==> src/rtl/mul_seq_pkg.sv <==
// Shared types and constants for the time-multiplexed 8x8 multiplier.
// Defines the sequencer states, the nibble step encoding and the shift for each step.
package mul_seq_pkg;

    localparam int OPW = 8;
    localparam int PW  = 16;

    typedef enum logic [1:0] {
        IDLE = 2'd0,
        MUL  = 2'd1,
        DONE = 2'd2
    } state_e;

    localparam logic [1:0] STEP_LL = 2'd0;
    localparam logic [1:0] STEP_LH = 2'd1;
    localparam logic [1:0] STEP_HL = 2'd2;
    localparam logic [1:0] STEP_HH = 2'd3;

    // Bit weight of the nibble partial product produced in a given step.
    function automatic logic [3:0] step_shift(input logic [1:0] step);
        logic [3:0] shamt;
        case (step)
            STEP_LL: shamt = 4'd0;
            STEP_LH: shamt = 4'd4;
            STEP_HL: shamt = 4'd4;
            default: shamt = 4'd8;
        endcase
        return shamt;
    endfunction

endpackage

==> src/rtl/mult4x4.sv <==
// Combinational 4x4 unsigned array multiplier; the sequencer reuses this one
// instance for every nibble partial product.
module mult4x4 (
    input  logic [3:0] A,
    input  logic [3:0] B,
    output logic [7:0] P
);

    always_comb begin
        // NOTE: assigning a default before any conditional update keeps the
        // block purely combinational; a path that leaves P unassigned infers a latch.
        P = '0;
        for (int i = 0; i < 4; i++) begin
            if (B[i]) begin
                P = P + ({4'b0000, A} << i);
            end
        end
    end

endmodule

==> src/rtl/mul8x8_sequencer.sv <==
// 8x8 unsigned multiplier built from four nibble products of one mult4x4,
// with valid/ready handshakes on operands and result.
module mul8x8_sequencer
    import mul_seq_pkg::*;
(
    input  logic          clk,
    input  logic          rst,
    input  logic          in_valid,
    output logic          in_ready,
    input  logic [OPW-1:0] a,
    input  logic [OPW-1:0] b,
    output logic          out_valid,
    input  logic          out_ready,
    output logic [PW-1:0]  p,
    output logic          busy
);

    state_e         state_q, state_d;
    logic [1:0]     step_q, step_d;
    logic [OPW-1:0] a_q, a_d;
    logic [OPW-1:0] b_q, b_d;
    logic [PW-1:0]  acc_q, acc_d;

    logic [3:0]     mul_a, mul_b;
    logic [7:0]     mul_p;
    logic [PW-1:0]  pp_shifted;
    logic           accept;

    // Nibble operand selection; the shift is applied in a separate block so
    // no single process reads back its own outputs through the multiplier.
    always_comb begin
        mul_a = a_q[3:0];
        mul_b = b_q[3:0];
        case (step_q)
            STEP_LL: begin
                mul_a = a_q[3:0];
                mul_b = b_q[3:0];
            end
            STEP_LH: begin
                mul_a = a_q[3:0];
                mul_b = b_q[7:4];
            end
            STEP_HL: begin
                mul_a = a_q[7:4];
                mul_b = b_q[3:0];
            end
            default: begin
                mul_a = a_q[7:4];
                mul_b = b_q[7:4];
            end
        endcase
    end

    mult4x4 u_mult4x4 (
        .A(mul_a),
        .B(mul_b),
        .P(mul_p)
    );

    always_comb begin
        pp_shifted = {8'h00, mul_p} << step_shift(step_q);
    end

    always_comb begin
        state_d = state_q;
        step_d  = step_q;
        a_d     = a_q;
        b_d     = b_q;
        acc_d   = acc_q;

        case (state_q)
            IDLE:    in_ready = 1'b1;
            DONE:    in_ready = out_ready;
            default: in_ready = 1'b0;
        endcase
        accept = in_valid && in_ready;

        case (state_q)
            IDLE: begin
                if (accept) begin
                    a_d     = a;
                    b_d     = b;
                    acc_d   = '0;
                    step_d  = STEP_LL;
                    state_d = MUL;
                end
            end
            MUL: begin
                acc_d  = acc_q + pp_shifted;
                step_d = step_q + 2'd1;
                if (step_q == STEP_HH) begin
                    state_d = DONE;
                end
            end
            DONE: begin
                // Consuming the result and accepting the next pair share one edge.
                if (out_ready) begin
                    if (in_valid) begin
                        a_d     = a;
                        b_d     = b;
                        acc_d   = '0;
                        step_d  = STEP_LL;
                        state_d = MUL;
                    end else begin
                        state_d = IDLE;
                    end
                end
            end
            default: state_d = IDLE;
        endcase
    end

    always_ff @(posedge clk) begin
        // NOTE: sequential state uses non-blocking assignments so every flop
        // samples pre-edge values regardless of statement order.
        if (rst) begin
            state_q <= IDLE;
            step_q  <= STEP_LL;
            a_q     <= '0;
            b_q     <= '0;
            acc_q   <= '0;
        end else begin
            state_q <= state_d;
            step_q  <= step_d;
            a_q     <= a_d;
            b_q     <= b_d;
            acc_q   <= acc_d;
        end
    end

    assign p         = acc_q;
    assign out_valid = (state_q == DONE);
    assign busy      = (state_q == MUL);

endmodule

==> config.mk <==
export PLATFORM = asap7
export DESIGN_NAME = mul8x8_sequencer
export DESIGN_NICKNAME = d
export VERILOG_FILES = /design/src/rtl/mul_seq_pkg.sv /design/src/rtl/mult4x4.sv /design/src/rtl/mul8x8_sequencer.sv
export SDC_FILE = /design/constraint.sdc
export NUM_CORES = 1
export LEC_CHECK = 0
export BUFFER_PORTS_ARGS = -buffer_cell BUFx2_ASAP7_75t_R
export CAP_MARGIN = 10
export CORE_MARGIN = 0.5
export CORE_UTILIZATION = 45
export CORNER = TC
export DETAILED_ROUTE_END_ITERATION = 8
export HOLD_SLACK_MARGIN = 3.0
export PLACE_DENSITY = 0.72
export SLEW_MARGIN = 20
export SYNTH_ARGS = -nofsm -noshare
export SYNTH_HDL_FRONTEND = slang
export SYNTH_SLANG_ARGS = --single-unit
==> constraint.sdc <==
# times in ps, capacitances in fF
create_clock -name clk -period 1960 [get_ports clk]
set_input_delay 0 -clock clk [delete_from_list [all_inputs] [get_ports clk]]
set_output_delay 0 -clock clk [all_outputs]
set_load 0.5 [all_outputs]
== Yosys cells after proc, flatten, opt, wreduce, memory -nomap -nowiden ==
Cells that the tools add are included.

* Bits in registers: 36
* Bits of input ports: 20
* Output and inout port bits: 19

* Add/sub/neg operators: 5
* Equality and inequality tests: 9
* Shift operators: 1
* Mux-type cells: 29
* Reduce and logical (&&, ||, !) cells: 11

{| class="wikitable"
|+ Operators with widths
! operator !! count
|-
| 8-bit two-way mux || 9
|-
| 16-bit two-way mux || 3
|-
| 16-bit one-hot mux with 3 select lines || 1
|-
| 8-bit one-hot mux with 2 select lines || 2
|-
| 16-bit adder || 1
|-
| 8-bit by 4-bit << shifter with 16-bit output || 1
|-
| 2-bit two-way mux || 6
|-
| 4-bit two-way mux || 3
|-
| 2-bit one-hot mux with 3 select lines || 2
|-
| 8-bit by 5-bit adder with 8-bit output || 1
|-
| 8-bit by 6-bit adder with 8-bit output || 1
|-
| 8-bit by 7-bit adder with 8-bit output || 1
|-
| 4-bit one-hot mux with 2 select lines || 1
|-
| 4-bit AND reduction || 2
|-
| 2-bit == test, second input constant || 3
|-
| 2-bit OR reduction || 3
|-
| 2-bit by 1-bit == test with 1-bit output, second input constant || 2
|-
| 2-bit zero test || 2
|-
| 2-bit by 1-bit != test with 1-bit output, second input constant || 2
|-
| 2-bit != test, second input constant || 2
|-
| 3-bit AND reduction || 1
|-
| 3-bit nonzero test || 1
|-
| 2-bit by 1-bit adder with 2-bit output, second input constant || 1
|-
| 1-bit one-hot mux with 2 select lines || 1
|-
| other kinds (3) || 3
|}

== Longest topological paths before layout ==
Gate-level depths: netlist of run 1.

* Word-level depth: 13
* Gate-level depth with buffers: 30
* Mapped depth without buffers: 27

== Hierarchy ==
A second synthesis of run 1 with hierarchy kept.

* Cells, all modules: 466
* Area total of the unflattened synthesis: 54.004 um^2

{| class="wikitable"
|+ By module, submodules not included
! module !! times used !! cells an instance !! area an instance (um^2) !! sequential area each (um^2)
|-
| mul8x8_sequencer || 1 || 373 || 44.615 || 10.498
|-
| mult4x4 || 1 || 93 || 9.390 || 0.000
|}

== Worst setup path after synthesis of run 1 ==
Ideal clock, no wire load.

* Kind: register to register
* From: register step_q[1]
* To: register acc_q[14], in the netlist p[14]
* Setup time: 19.8 ps
* Data arrival time: 880.9 ps
* Slack: 1059.3 ps
* Stages on the path, launching flop included: 28
* Path buffers: 3
* Clock period less this slack: 900.7 ps
* Cell sequence: DFFHQNx1 -> BUFx6f -> AND2x4 -> AOI21x1 -> INVx4 -> OA21x2 -> BUFx6f -> OAI21x1 -> AND3x1 -> FAx1 -> FAx1 -> OA21x2 -> FAx1 -> OR2x2 -> OA211x2 -> BUFx2 -> AND2x2 -> AO21x1 -> AOI22x1 -> FAx1 -> FAx1 -> MAJx2 -> OAI22x1 -> AO221x1 -> OA211x2 -> OR3x1 -> AOI211x1 -> OA31x2

* Longest elaborated chain between the ends: 13
* Elaborated cells between the ends (all ways): 19

{| class="wikitable"
|+ RTL lines
! what !! line !! text
|-
| start: declaration || mul8x8_sequencer.sv:19 || <nowiki>logic [1:0] step_q, step_d;</nowiki>
|-
| start signal: assignment || mul8x8_sequencer.sv:124 || <nowiki>step_q <= step_d;</nowiki>
|-
| 2-bit by 1-bit == test with 1-bit output (tied with other cells) || mul_seq_pkg.sv:22, mul8x8_sequencer.sv:34 ||
|-
| 2-bit OR reduction (no source line) || n/a ||
|-
| 4-bit two-way mux || mul8x8_sequencer.sv:34 || <nowiki>case (step_q)</nowiki>
|-
| 4-bit two-way mux || mult4x4.sv:14 || <nowiki>if (B[i]) begin</nowiki>
|-
| 8-bit by 5-bit adder with 8-bit output || mult4x4.sv:15 || <nowiki>P = P + ({4'b0000, A} << i);</nowiki>
|-
| 8-bit two-way mux || mult4x4.sv:14 ||
|-
| 8-bit by 6-bit adder with 8-bit output || mult4x4.sv:15 ||
|-
| 8-bit two-way mux || mult4x4.sv:14 ||
|-
| 8-bit by 7-bit adder with 8-bit output || mult4x4.sv:15 ||
|-
| 8-bit two-way mux || mult4x4.sv:14 ||
|-
| 8-bit by 4-bit << shifter with 16-bit output (*) || mul8x8_sequencer.sv:61 || <nowiki>pp_shifted = {8'h00, mul_p} << step_shift(step_q);</nowiki>
|-
| 16-bit adder (*) || mul8x8_sequencer.sv:89 || <nowiki>acc_d = acc_q + pp_shifted;</nowiki>
|-
| 16-bit one-hot mux with 3 select lines (*) || mul8x8_sequencer.sv:78 || <nowiki>case (state_q)</nowiki>
|-
| end signal: assignment || mul8x8_sequencer.sv:121 || <nowiki>acc_q <= '0;</nowiki>
|-
| end signal: assignment || mul8x8_sequencer.sv:127 || <nowiki>acc_q <= acc_d;</nowiki>
|-
| end: declaration || mul8x8_sequencer.sv:22 || <nowiki>logic [PW-1:0] acc_q, acc_d;</nowiki>
|}

Every way passes the cells marked *; elsewhere a longest branch is shown, timed or not.
A chain may end at the register's enable or synchronous reset.

== Worst setup path in the final report of run 1 ==
* From: register step_q[0]
* To: register acc_q[14], in the netlist p[14]

The elaborated chain is that of the path after synthesis.

==> results of run 1 <==
==> layer usage <==
metal / up-vias / track usage / part of all wire
M3: 293 / 0.2230 / 0.52
M7: - / 0 / 0
M2: 2364 / 0.2463 / 0.37
M1: 1655 / - / -
M5: 0 / 0.02432 / 0.022
M4: 38 / 0.01826 / 0.093
M6: 0 / 0 / 0
==> per-stage QoR <==
stage / setup slack (ps) / cell area (um2) / std cells / utilization
6_report: 868.4 / 57.98 / 572 / 0.5176
5_1_grt: 825.9 / 57.98 / 572 / 0.5176
4_1_cts: 877.6 / 57.98 / 572 / 0.5176
3_5_place_dp: 876.0 / 55.05 / 535 / 0.4915
3_3_place_gp: 908.4 / 55.05 / 535 / 0.4915
2_1_floorplan: 1059 / 51.74 / 440 / -
==> cells in the final DEF (no fill, tap or decap), types with 3 or more instances in the layout <==
master    synthesis  layout
OR3x1            19      19
AO31x2            3       3
OAI21x1           9       9
AO22x1            5       5
OR4x1             4       4
OR2x2            15      15
NAND2x1          38      38
AND4x1            9       9
AO32x1            4       4
OR5x1             5       5
INVx1            43      43
BUFx2            19      68
BUFx4             0       5
AOI21x1          11      11
OA21x2           19      19
AOI22x1           4       4
MAJx2             5       5
NOR2x1           18      18
AND2x2           35      35
AOI211x1          3       3
OA31x2            3       3
AND3x1           24      24
DFFHQNx1         36      36
AO21x1           29      29
XNOR2x2          12      12
OA211x2          25      25
FAx1              9       9
AO221x1          10      10
==> Yosys cell counts, types with 5 or more instances <==
master | number | share of area
AND2x2 | 35 | 0.059
AND3x1 | 24 | 0.041
AND4x1 | 9 | 0.018
AO21x1 | 29 | 0.049
AO221x1 | 10 | 0.028
AO22x1 | 5 | 0.013
AOI21x1 | 11 | 0.025
BUFx2 | 19 | 0.027
DFFHQNx1 | 36 | 0.20
FAx1 | 9 | 0.036
INVx1 | 43 | 0.036
MAJx2 | 5 | 0.013
NAND2x1 | 38 | 0.064
NOR2x1 | 18 | 0.030
OA211x2 | 25 | 0.056
OA21x2 | 19 | 0.037
OAI21x1 | 9 | 0.020
OR2x2 | 15 | 0.025
OR3x1 | 19 | 0.032
OR5x1 | 5 | 0.011
XNOR2x2 | 12 | 0.037
==> state kept, by name, summed over array words and instances (netlist names) <==
signal and cells:
state_q 2, b_q 8, step_q 2, a_q 8, p 16
==> worst max-delay path: stages, from the launching register on <==
cell	delay, ps
DFFHQNx1	116
INVx1	122
AOI21x1	67
NAND2x1	37
OR2x2	30
AND3x1	32
FAx1	28
FAx1	90
OA21x2	34
FAx1	41
OR2x2	27
OA211x2	47
AND2x2	26
AO21x1	25
AOI22x1	21
FAx1	54
FAx1	54
MAJx2	41
OAI22x1	16
AO221x1	38
OA211x2	40
OR3x1	33
AOI211x1	18
OA31x2	35
==> power groups by stage <==
stage,clock network (mW),registers (mW),logic (mW)
after floorplan,0,0.0252,0.0246
after detailed placement,0,0.0258,0.0269
after CTS,0.0141,0.0249,0.0280
after global placement,0,0.0258,0.0267
final,0.0140,0.0249,0.0282
after global routing,0.0147,0.0250,0.0294
==> final cells by class <==
class                   instances  share of cell area
flip-flops and latches         36              0.1810
inverters                      45             0.03571
well taps                      78             0.03923
multi-input cells             337              0.6442
clock buffers                   7             0.01282
repair buffers                 69             0.08700
==> worst max-delay path by stage <==
stage | from | end | slack [ps] | cells past startpoint
floorplan | step_q[1] | p[14] | 1059 | 27
global placement | step_q[0] | p[14] | 908 | 23
detailed placement | step_q[0] | p[14] | 876 | 23
CTS | step_q[0] | p[14] | 878 | 23
global route | step_q[0] | p[14] | 826 | 23
finish | step_q[0] | p[14] | 868 | 23
==> cell families (layout without fill, tap and decap cells) <==
kind of cell,count (synthesis),after routing
compound gates,134,134
xor+xnor,15,15
fa+ha+maj,14,14
flops,36,36
simple gates,174,174
buf+inv,67,121
==> run metrics, run 1 <==
RePlAce Congestion ~0.60; number of H-tree branching levels 2; Synth Flop Type DFFHQNx1; M4 routed wirelength around 110 um; count of antenna diodes in the layout 0; internal power approximately 0.042 mW; per-instance average area after synthesis roughly 0.12 um2; result of the run finished, final reports clean; DPL Wire Length between 800 and 900 um; Sw Share 0.3717; RSZ-0062 raised after global routing false; area of the multi-input gates ~37 um2; highest attainable clock frequency around 920 MHz; proportion of synthesized chip area in sequential cells 0.2029; largest driver fanout on the critical path 23; die height around 12 um; total track usage 0.1058; post-synthesis share of cell area spent on full adders, half adders and majority gates 0.04818; Max Cap Violations 0; number of ports placed on the die boundary 39; row cnt 39; Comb pwr share 0.421; largest family of logic cells by synthesized area compound AO/OA/AOI/OAI gates; Async SR Flop Fraction 0; clock-pin transition on the worst setup and hold timing paths between 20 and 25 ps; compound-cell area share of the yosys netlist 0.3181; fraction of synthesized cell area in xor and xnor cells 0.04677; global-route wire length before repair 1892 um; number of storage elements in the synthesis netlist 36; final period demand of the worst path approximately 1100 ps; switching pwr 0.02495 mW; Hold Buf Count CTS 30; Setup Skew approximately 3.4 ps; DRC violation count after routing 0; measured slew at the worst slew-check pin approximately 180 ps; fraction of layout cells with a size suffix above 1 0.4150; clock share of power 0.209; number of different library cells in the post-synthesis netlist 43; CTS root buffer BUFx4; final-stage net count between 500 and 600; number of global-route vias before repair 3994; final routed wire length divided by cell count between 2 and 2.5 um; R2R setup slack ~870 ps; sequential cell area in the final layout approximately 10 um2; Gate Count Post-Synth 440; category of the worst setup path launch point flop; overall die area 137.4 um2; DR pass1 iterations 4; worst min path class input port to flop; 1st-iter DRT viols roughly 140; kind of end point of the critical path flop; arrival time reported for the critical path endpoint approximately 1100 ps; synthesized area 51.74 um2; initial core utilization 0.4619; Remaining Overflow, GRT 0; destination of the worst register-to-register timing path p[14]; simple logic cell fraction of the synthesized area 0.3088; required time at the worst-slack endpoint about 2000 ps; clock network latency to the later pin of the worst-skew pair about 57 ps; via count between 4k and 5k; startpoint of the most critical hold path a[3]; setup total negative slack 0 ps; wire length on M2 427 um; count of buffers inserted at the top-level ports 38; crit share post-route 0.5570; synthesis-to-layout area growth 12.06%; final-layout worst hold slack just over 7 ps; number of setup violations in the final report 0; Post-Route WL 1158 um; M3 wire length ~600 um; number of synthesis warnings 1; clock tree sinks 36; clock tree from TritonCTS built; floorplan die width 11.72 um; largest voltage drop on the vdd net approximately 0.47 mV; type of the setup path with the least slack flop to flop; worst-case headroom to the max-slew limit 0.4275; total power density per cell area between 1000 and 1500 nW/um2; maximum number of buffers from clock root to sink 2; maximum number of pins on one net before global-route repair 36; total setup buffers inserted after CTS 0; DR vias/cell approximately 7.6; net count of the mapped netlist between 400 and 500; number of buffers added by the clock tree synthesis step 5; static leakage around 53 nW; fill cell total of the finished layout about 580; worst reg2reg path depth 23; Flop pwr share 0.371; core box area 112.0 um2; startpoint of the lowest-slack register-to-register path step_q[0]; hold-critical path depth 4; number of hold violations in the final report 0; post-route ant nets 0; number of resized instances in the post-cts repair step 0; post-route total power roughly 0.067 mW; final slew viol count 0; endpoint of the worst hold path a_q[3]
Note: power is estimated with default switching activity, not from simulation.
==> run 2, diff against run 1 <==
Clock period 1960 ps to 1130 ps, I/O delays scaled along.
==> run 2 against run 1 <==
Against the previous run:
- total power rose by 75%
- via count fell by 0.76%
- cell area rose by 0.53%
- highest routed layer unchanged
==> run metrics, run 2 (synthesis gave the netlist of run 1 again) <==
Flop pwr share 0.361 (-0.010); number of buffers added by the clock tree synthesis step 5 (unchanged); via count 4317 (-0.76%); number of resized instances in the post-cts repair step 0 (unchanged); die height 11.72 um (unchanged); DR pass1 iterations 4 (unchanged); overall die area 137.4 um2 (unchanged); largest voltage drop on the vdd net 0.6171 mV (+32%); final slew viol count 0 (unchanged); row cnt 39 (unchanged); static leakage 53.18 nW (+1.2%); arrival time reported for the critical path endpoint 1052 ps (-84 ps); maximum number of pins on one net before global-route repair 36 (unchanged); core box area 112.0 um2 (unchanged); worst-case headroom to the max-slew limit 0.4428 (+0.01531); number of ports placed on the die boundary 39 (unchanged); most common cell after layout, fill and taps aside BUFx2; 1st-iter DRT viols 133 (-2.2%); post-route insts no fill 575 (+0.52%); synthesis-to-layout area growth 12.65%; fill cell total of the finished layout 582 (+0.17%); maximum number of buffers from clock root to sink 2 (unchanged); Setup Skew 2.658 ps (-0.7784 ps); DR vias/cell 7.508 (-1.3%); floorplan die width 11.72 um (unchanged); number of H-tree branching levels 2 (unchanged); count of antenna diodes in the layout 0 (unchanged); R2R setup slack 123 ps (-745 ps); Max Cap Violations 0 (unchanged); Comb pwr share 0.421 (about the same); measured slew at the worst slew-check pin 178.3 ps (-4.900 ps); global-route wire length before repair 1841 um (-2.7%); Sw Share 0.3644 (-0.007269); worst reg2reg path depth 25 (+8.7%); startpoint of the most critical hold path a[3]; total track usage 0.1042 (-0.001668); destination of the worst register-to-register timing path p[14]; CTS root buffer BUFx4; setup total negative slack 0 ps (unchanged); number of hold violations in the final report 0 (unchanged); largest driver fanout on the critical path 20 (-13%); clock network latency to the later pin of the worst-skew pair 57 ps (about the same); internal power 0.07457 mW (+77%); total power density per cell area 2014 nW/um2 (+74%); result of the run finished, final reports clean; DRC violation count after routing 0 (unchanged); post-route ant nets 0 (unchanged); final routed wire length divided by cell count 1.958 um (-3.3%); highest attainable clock frequency 993.5 MHz (+8.4%); type of the setup path with the least slack flop to flop; Layout Cell Area excl Fill 58.29 um2 (+0.53%); switching pwr 0.04279 mW (+72%); Post-Route WL 1126 um (-2.8%); startpoint of the lowest-slack register-to-register path step_q[1]; crit share post-route 0.8908 (+0.3338); number of global-route vias before repair 3915 (-2.0%); Remaining Overflow, GRT 0 (unchanged); fraction of layout cells with a size suffix above 1 0.4185 (+0.003531); Placed Cells 538 (+0.56%); final-stage net count 526 (+0.57%); initial core utilization 0.4619 (unchanged); clock-pin transition on the worst setup and hold timing paths 22 ps (about the same); RePlAce Congestion 0.6067 (+1.9%); category of the worst setup path launch point flop; hold-critical path depth 4 (unchanged); clock tree sinks 36 (unchanged); endpoint of the worst hold path a_q[3]; Largest register FFs 16 (unchanged); RSZ-0062 raised after global routing false; commonest cells after routing, fill and taps aside BUFx2, INVx1, NAND2x1; clock tree from TritonCTS built; count of buffers inserted at the top-level ports 38 (unchanged); required time at the worst-slack endpoint 1175 ps (-829 ps); clock share of power 0.217 (+0.008); number of setup violations in the final report 0 (unchanged); placed cell area 55.32 um2 (+0.48%); DPL Wire Length 854 um (-2.4%); final period demand of the worst path 1007 ps (-85.05 ps); kind of end point of the critical path flop; worst min path class input port to flop
run 2: cell types whose count changed in the layout (fill, tap and decap cells not counted):
cell / delta
BUFx3: +3
BUFx10: +1
BUFx2: +1
BUFx4f: -2
run 2: repair_timing:
action / CTS / global route
hold buffers: 30 / 0
setup endpoints to repair: 0 / 0
setup buffers: 0 / 0
hold endpoints to repair: 24 / 0
run 2: through the flow:
step           hold slack, ps  power, mW  setup WS (ps)    util
2_1_floorplan           19.40    0.08635          229.3       -
3_3_place_gp            35.00    0.09107          150.1  0.4938
3_5_place_dp            35.47    0.09132          128.3  0.4938
4_1_cts                 4.659     0.1175          127.9  0.5204
5_1_grt                 3.208     0.1213          84.03  0.5204
6_report                6.781     0.1174          123.4  0.5204
run 2: critical path, cell delays in order (launching register included):
cell and delay, ps:
DFFHQNx1 52, BUFx3 40, INVx1 60, AOI21x1 53, INVx4 21, OA21x2 40, OAI21x1 23, AND3x1 36
FAx1 27, FAx1 93, OA21x2 35, FAx1 41, OR2x2 27, OA211x2 47, AND2x2 26, AO21x1 24
AOI22x1 21, FAx1 48, FAx1 53, MAJx2 40, OAI22x1 16, AO221x1 38, OA211x2 40, OR3x1 33
AOI211x1 18, OA31x2 35
run 2: area by class of cell:
| type | instances | area [um2] | area share |
|---|---|---|---|
| inverter | 45 | 2.070 | 0.03552 |
| clock buffer | 7 | 0.7873 | 0.01351 |
| tap | 78 | 2.274 | 0.03902 |
| multi-input combinational | 337 | 37.35 | 0.6408 |
| timing repair buffer | 72 | 5.307 | 0.09105 |
| sequential | 36 | 10.50 | 0.1801 |
run 2: how the worst max path moves through the flow:
| stage | startpoint | endpoint | slack [ps] | depth (start not counted) |
|---|---|---|---|---|
| after floorplan | step_q[1] | p[14] | 229 | 27 |
| after global placement | step_q[1] | p[14] | 150 | 25 |
| after detailed placement | step_q[1] | p[14] | 128 | 25 |
| after CTS | step_q[1] | p[14] | 128 | 25 |
| after global routing | step_q[1] | p[14] | 84 | 25 |
| final | step_q[1] | p[14] | 123 | 25 |
run 2: layer usage:
| metal | global-route usage | wire length (um) | vias up |
|---|---|---|---|
| M5 | 0.02675 | 25 | 0 |
| M6 | 0 | 0 | 0 |
| M4 | 0.02473 | 111 | 33 |
| M3 | 0.2126 | 568 | 287 |
| M7 | 0 | 0 | - |
| M1 | - | - | 1660 |
| M2 | 0.2419 | 420 | 2337 |
run 2: power by group through the flow:
| stage | logic, mW | registers (mW) | clock network (mW) |
|---|---|---|---|
| after CTS | 0.0492 | 0.0424 | 0.0258 |
| after detailed placement | 0.0473 | 0.0440 | 0 |
| after global routing | 0.0517 | 0.0426 | 0.0271 |
| final | 0.0495 | 0.0424 | 0.0255 |
| after floorplan | 0.0426 | 0.0438 | 0 |
| after global placement | 0.0471 | 0.0440 | 0 |
==> run 3, diff against run 2 <==
Settings changed: CORE_ASPECT_RATIO from default to 0.5, CORE_UTILIZATION 45 to 60, PLACE_DENSITY 0.72 to 0.89.
==> run 3 against run 2 <==
Against the previous run:
- total power grew 8.1%
- routed wire length shrank 4.2%
- clock skew grew 0.98 ps
- clock power grew 38%
- critical endpoint unchanged
==> run metrics, run 3 (synthesis gave the netlist of run 1 again) <==
die height 7.567 um (-35%); Sw Share 0.3465 (-0.01788); core box area 84.68 um2 (-24%); DR pass1 iterations 4 (unchanged); final period demand of the worst path 952.9 ps (-53.66 ps); category of the worst setup path launch point flop; switching pwr 0.04397 mW (+2.8%); Comb pwr share 0.388 (-0.033); synthesis-to-layout area growth 12.09%; highest attainable clock frequency 1049 MHz (+5.6%); most common cell after layout, fill and taps aside BUFx2; R2R setup slack 177 ps (+54 ps); required time at the worst-slack endpoint 1176 ps (about the same); kind of end point of the critical path flop; overall die area 106.9 um2 (-22%); setup total negative slack 0 ps (unchanged); startpoint of the most critical hold path b[3]; Flop pwr share 0.335 (-0.026); initial core utilization 0.6110 (+0.1491); post-route insts no fill 548 (-4.7%); Worst path max stage delay 90 ps (-3 ps); worst min path class input port to flop; total setup buffers inserted after CTS 0 (unchanged); final-layout worst hold slack 5.401 ps (-1.380 ps); number of setup violations in the final report 0 (unchanged); clock tree sinks 36 (unchanged); number of H-tree branching levels 2 (unchanged); endpoint of the worst hold path b_q[3]; number of hold violations in the final report 0 (unchanged); setup slack of the critical path after layout 177.1 ps (+53.66 ps); clock tree from TritonCTS built; arrival time reported for the critical path endpoint 999 ps (-53 ps); post-route total power 0.1269 mW (+8.1%); fraction of layout cells with a size suffix above 1 0.4220 (+0.003489); final slew viol count 0 (unchanged); Max Cap Violations 0 (unchanged); Crit-path slowest cell FAx1; floorplan die width 14.13 um (+21%); static leakage 54.04 nW (+1.6%); via count 4326 (+0.21%); crit share post-route 0.8433 (-0.04749); clock network latency to the later pin of the worst-skew pair 58 ps (about the same); number of global-route vias before repair 3823 (-2.3%); global-route wire length before repair 1772 um (-3.7%); clock share of power 0.277 (+0.060); placed cell area 54.44 um2 (-1.6%); maximum number of pins on one net before global-route repair 30 (-17%); startpoint of the lowest-slack register-to-register path step_q[0]; Remaining Overflow, GRT 0 (unchanged); DR vias/cell 7.894 (+5.1%); post-route ant nets 0 (unchanged); row cnt 24 (-38%); destination of the worst register-to-register timing path p[14]; clock-pin transition on the worst setup and hold timing paths 25 ps (+4 ps); Layout Cell Area excl Fill 58.00 um2 (-0.50%); CTS root buffer BUFx4; RSZ-0062 raised after global routing false; 1st-iter DRT viols 88 (-34%); result of the run finished, final reports clean; placement-stage worst setup slack 184.3 ps (+55.96 ps); Largest register FFs 16 (unchanged); total track usage 0.1293 (+0.02516); worst-case headroom to the max-slew limit 0.4454 (+0.002569); measured slew at the worst slew-check pin 177.5 ps (-0.8222 ps); number of buffers added by the clock tree synthesis step 5 (unchanged); maximum number of buffers from clock root to sink 2 (unchanged); final-stage net count 528 (+0.38%); crit-path most repeated cell FAx1; internal power 0.08286 mW (+11%); type of the setup path with the least slack flop to flop; Setup Skew 3.635 ps (+0.9770 ps); DPL Wire Length 806.7 um (-5.5%); count of antenna diodes in the layout 0 (unchanged); largest voltage drop on the vdd net 0.7266 mV (+18%); worst reg2reg path depth 25 (unchanged); number of ports placed on the die boundary 39 (unchanged); utilization of the core after routing 0.6849 (+0.1645); RePlAce Congestion 0.5779 (-4.7%); hold-critical path depth 4 (unchanged); Placed Cells 508 (-5.6%); DRC violation count after routing 0 (unchanged); largest driver fanout on the critical path 23 (+15%); final routed wire length divided by cell count 1.969 um (+0.55%); Post-Route WL 1079 um (-4.2%); combined buffer and inverter count along the critical path 3 (unchanged); total power density per cell area 2188 nW/um2 (+8.6%); category of cells accounting for the largest share of critical-path delay compound AO/OA/AOI/OAI gates; commonest cells after routing, fill and taps aside BUFx2, INVx1, NAND2x1; count of buffers inserted at the top-level ports 38 (unchanged)
## run 3: cell types whose count changed in the layout (fill, tap and decap cells not counted)
cell    before  now
BUFx2       69   70
INVx3        0    1
BUFx24       0    1
## run 3: layer usage
layer  share of wire  vias to the layer above  wire length (um)  GRT usage
M3              0.47                      315               503     0.2429
M1                 -                     1665                 -          -
M4              0.12                       30               126    0.02481
M2              0.40                     2316               429     0.3320
M7                 0                        -                 0          0
M5             0.019                        0                20    0.02787
M6                 0                        0                 0          0
## run 3: tightest hold or removal path, delay by kind of cell
kind / cells / cell delay, ps
buffers and inverters: 3 / 49
AOI/OAI and AO/OA: 1 / 30
## run 3: worst max path at each step
stage          cells past startpoint  slack (ps)  startpoint    end
2_1_floorplan                     27         229   step_q[1]  p[14]
4_1_cts                           25         184   step_q[0]  p[14]
3_5_place_dp                      25         184   step_q[0]  p[14]
6_report                          25         177   step_q[0]  p[14]
3_3_place_gp                      25         198   step_q[1]  p[14]
5_1_grt                           25         142   step_q[0]  p[14]
## run 3: power groups by stage
stage | clock [mW] | combinational [mW] | sequential, mW
final | 0.0352 | 0.0492 | 0.0425
after global routing | 0.0365 | 0.0513 | 0.0426
after CTS | 0.0352 | 0.0488 | 0.0424
after detailed placement | 0 | 0.0469 | 0.0440
after global placement | 0 | 0.0466 | 0.0440
after floorplan | 0 | 0.0426 | 0.0438
## run 3: cell type report
type / count / area, um2
multi-input combinational: 337 / 37.35
tap: 48 / 1.400
sequential: 36 / 10.50
inverter: 45 / 2.070
fill: 459 / 26.68
timing repair buffer: 74 / 5.453
clock inverter: 1 / 0.07290
clock buffer: 7 / 1.152
## run 3: timing repair
item	in CTS	in global routing
hold buffers	30	2
gates resized for setup	0	0
endpoints found under the hold margin	25	2
endpoints found under the setup margin	0	0
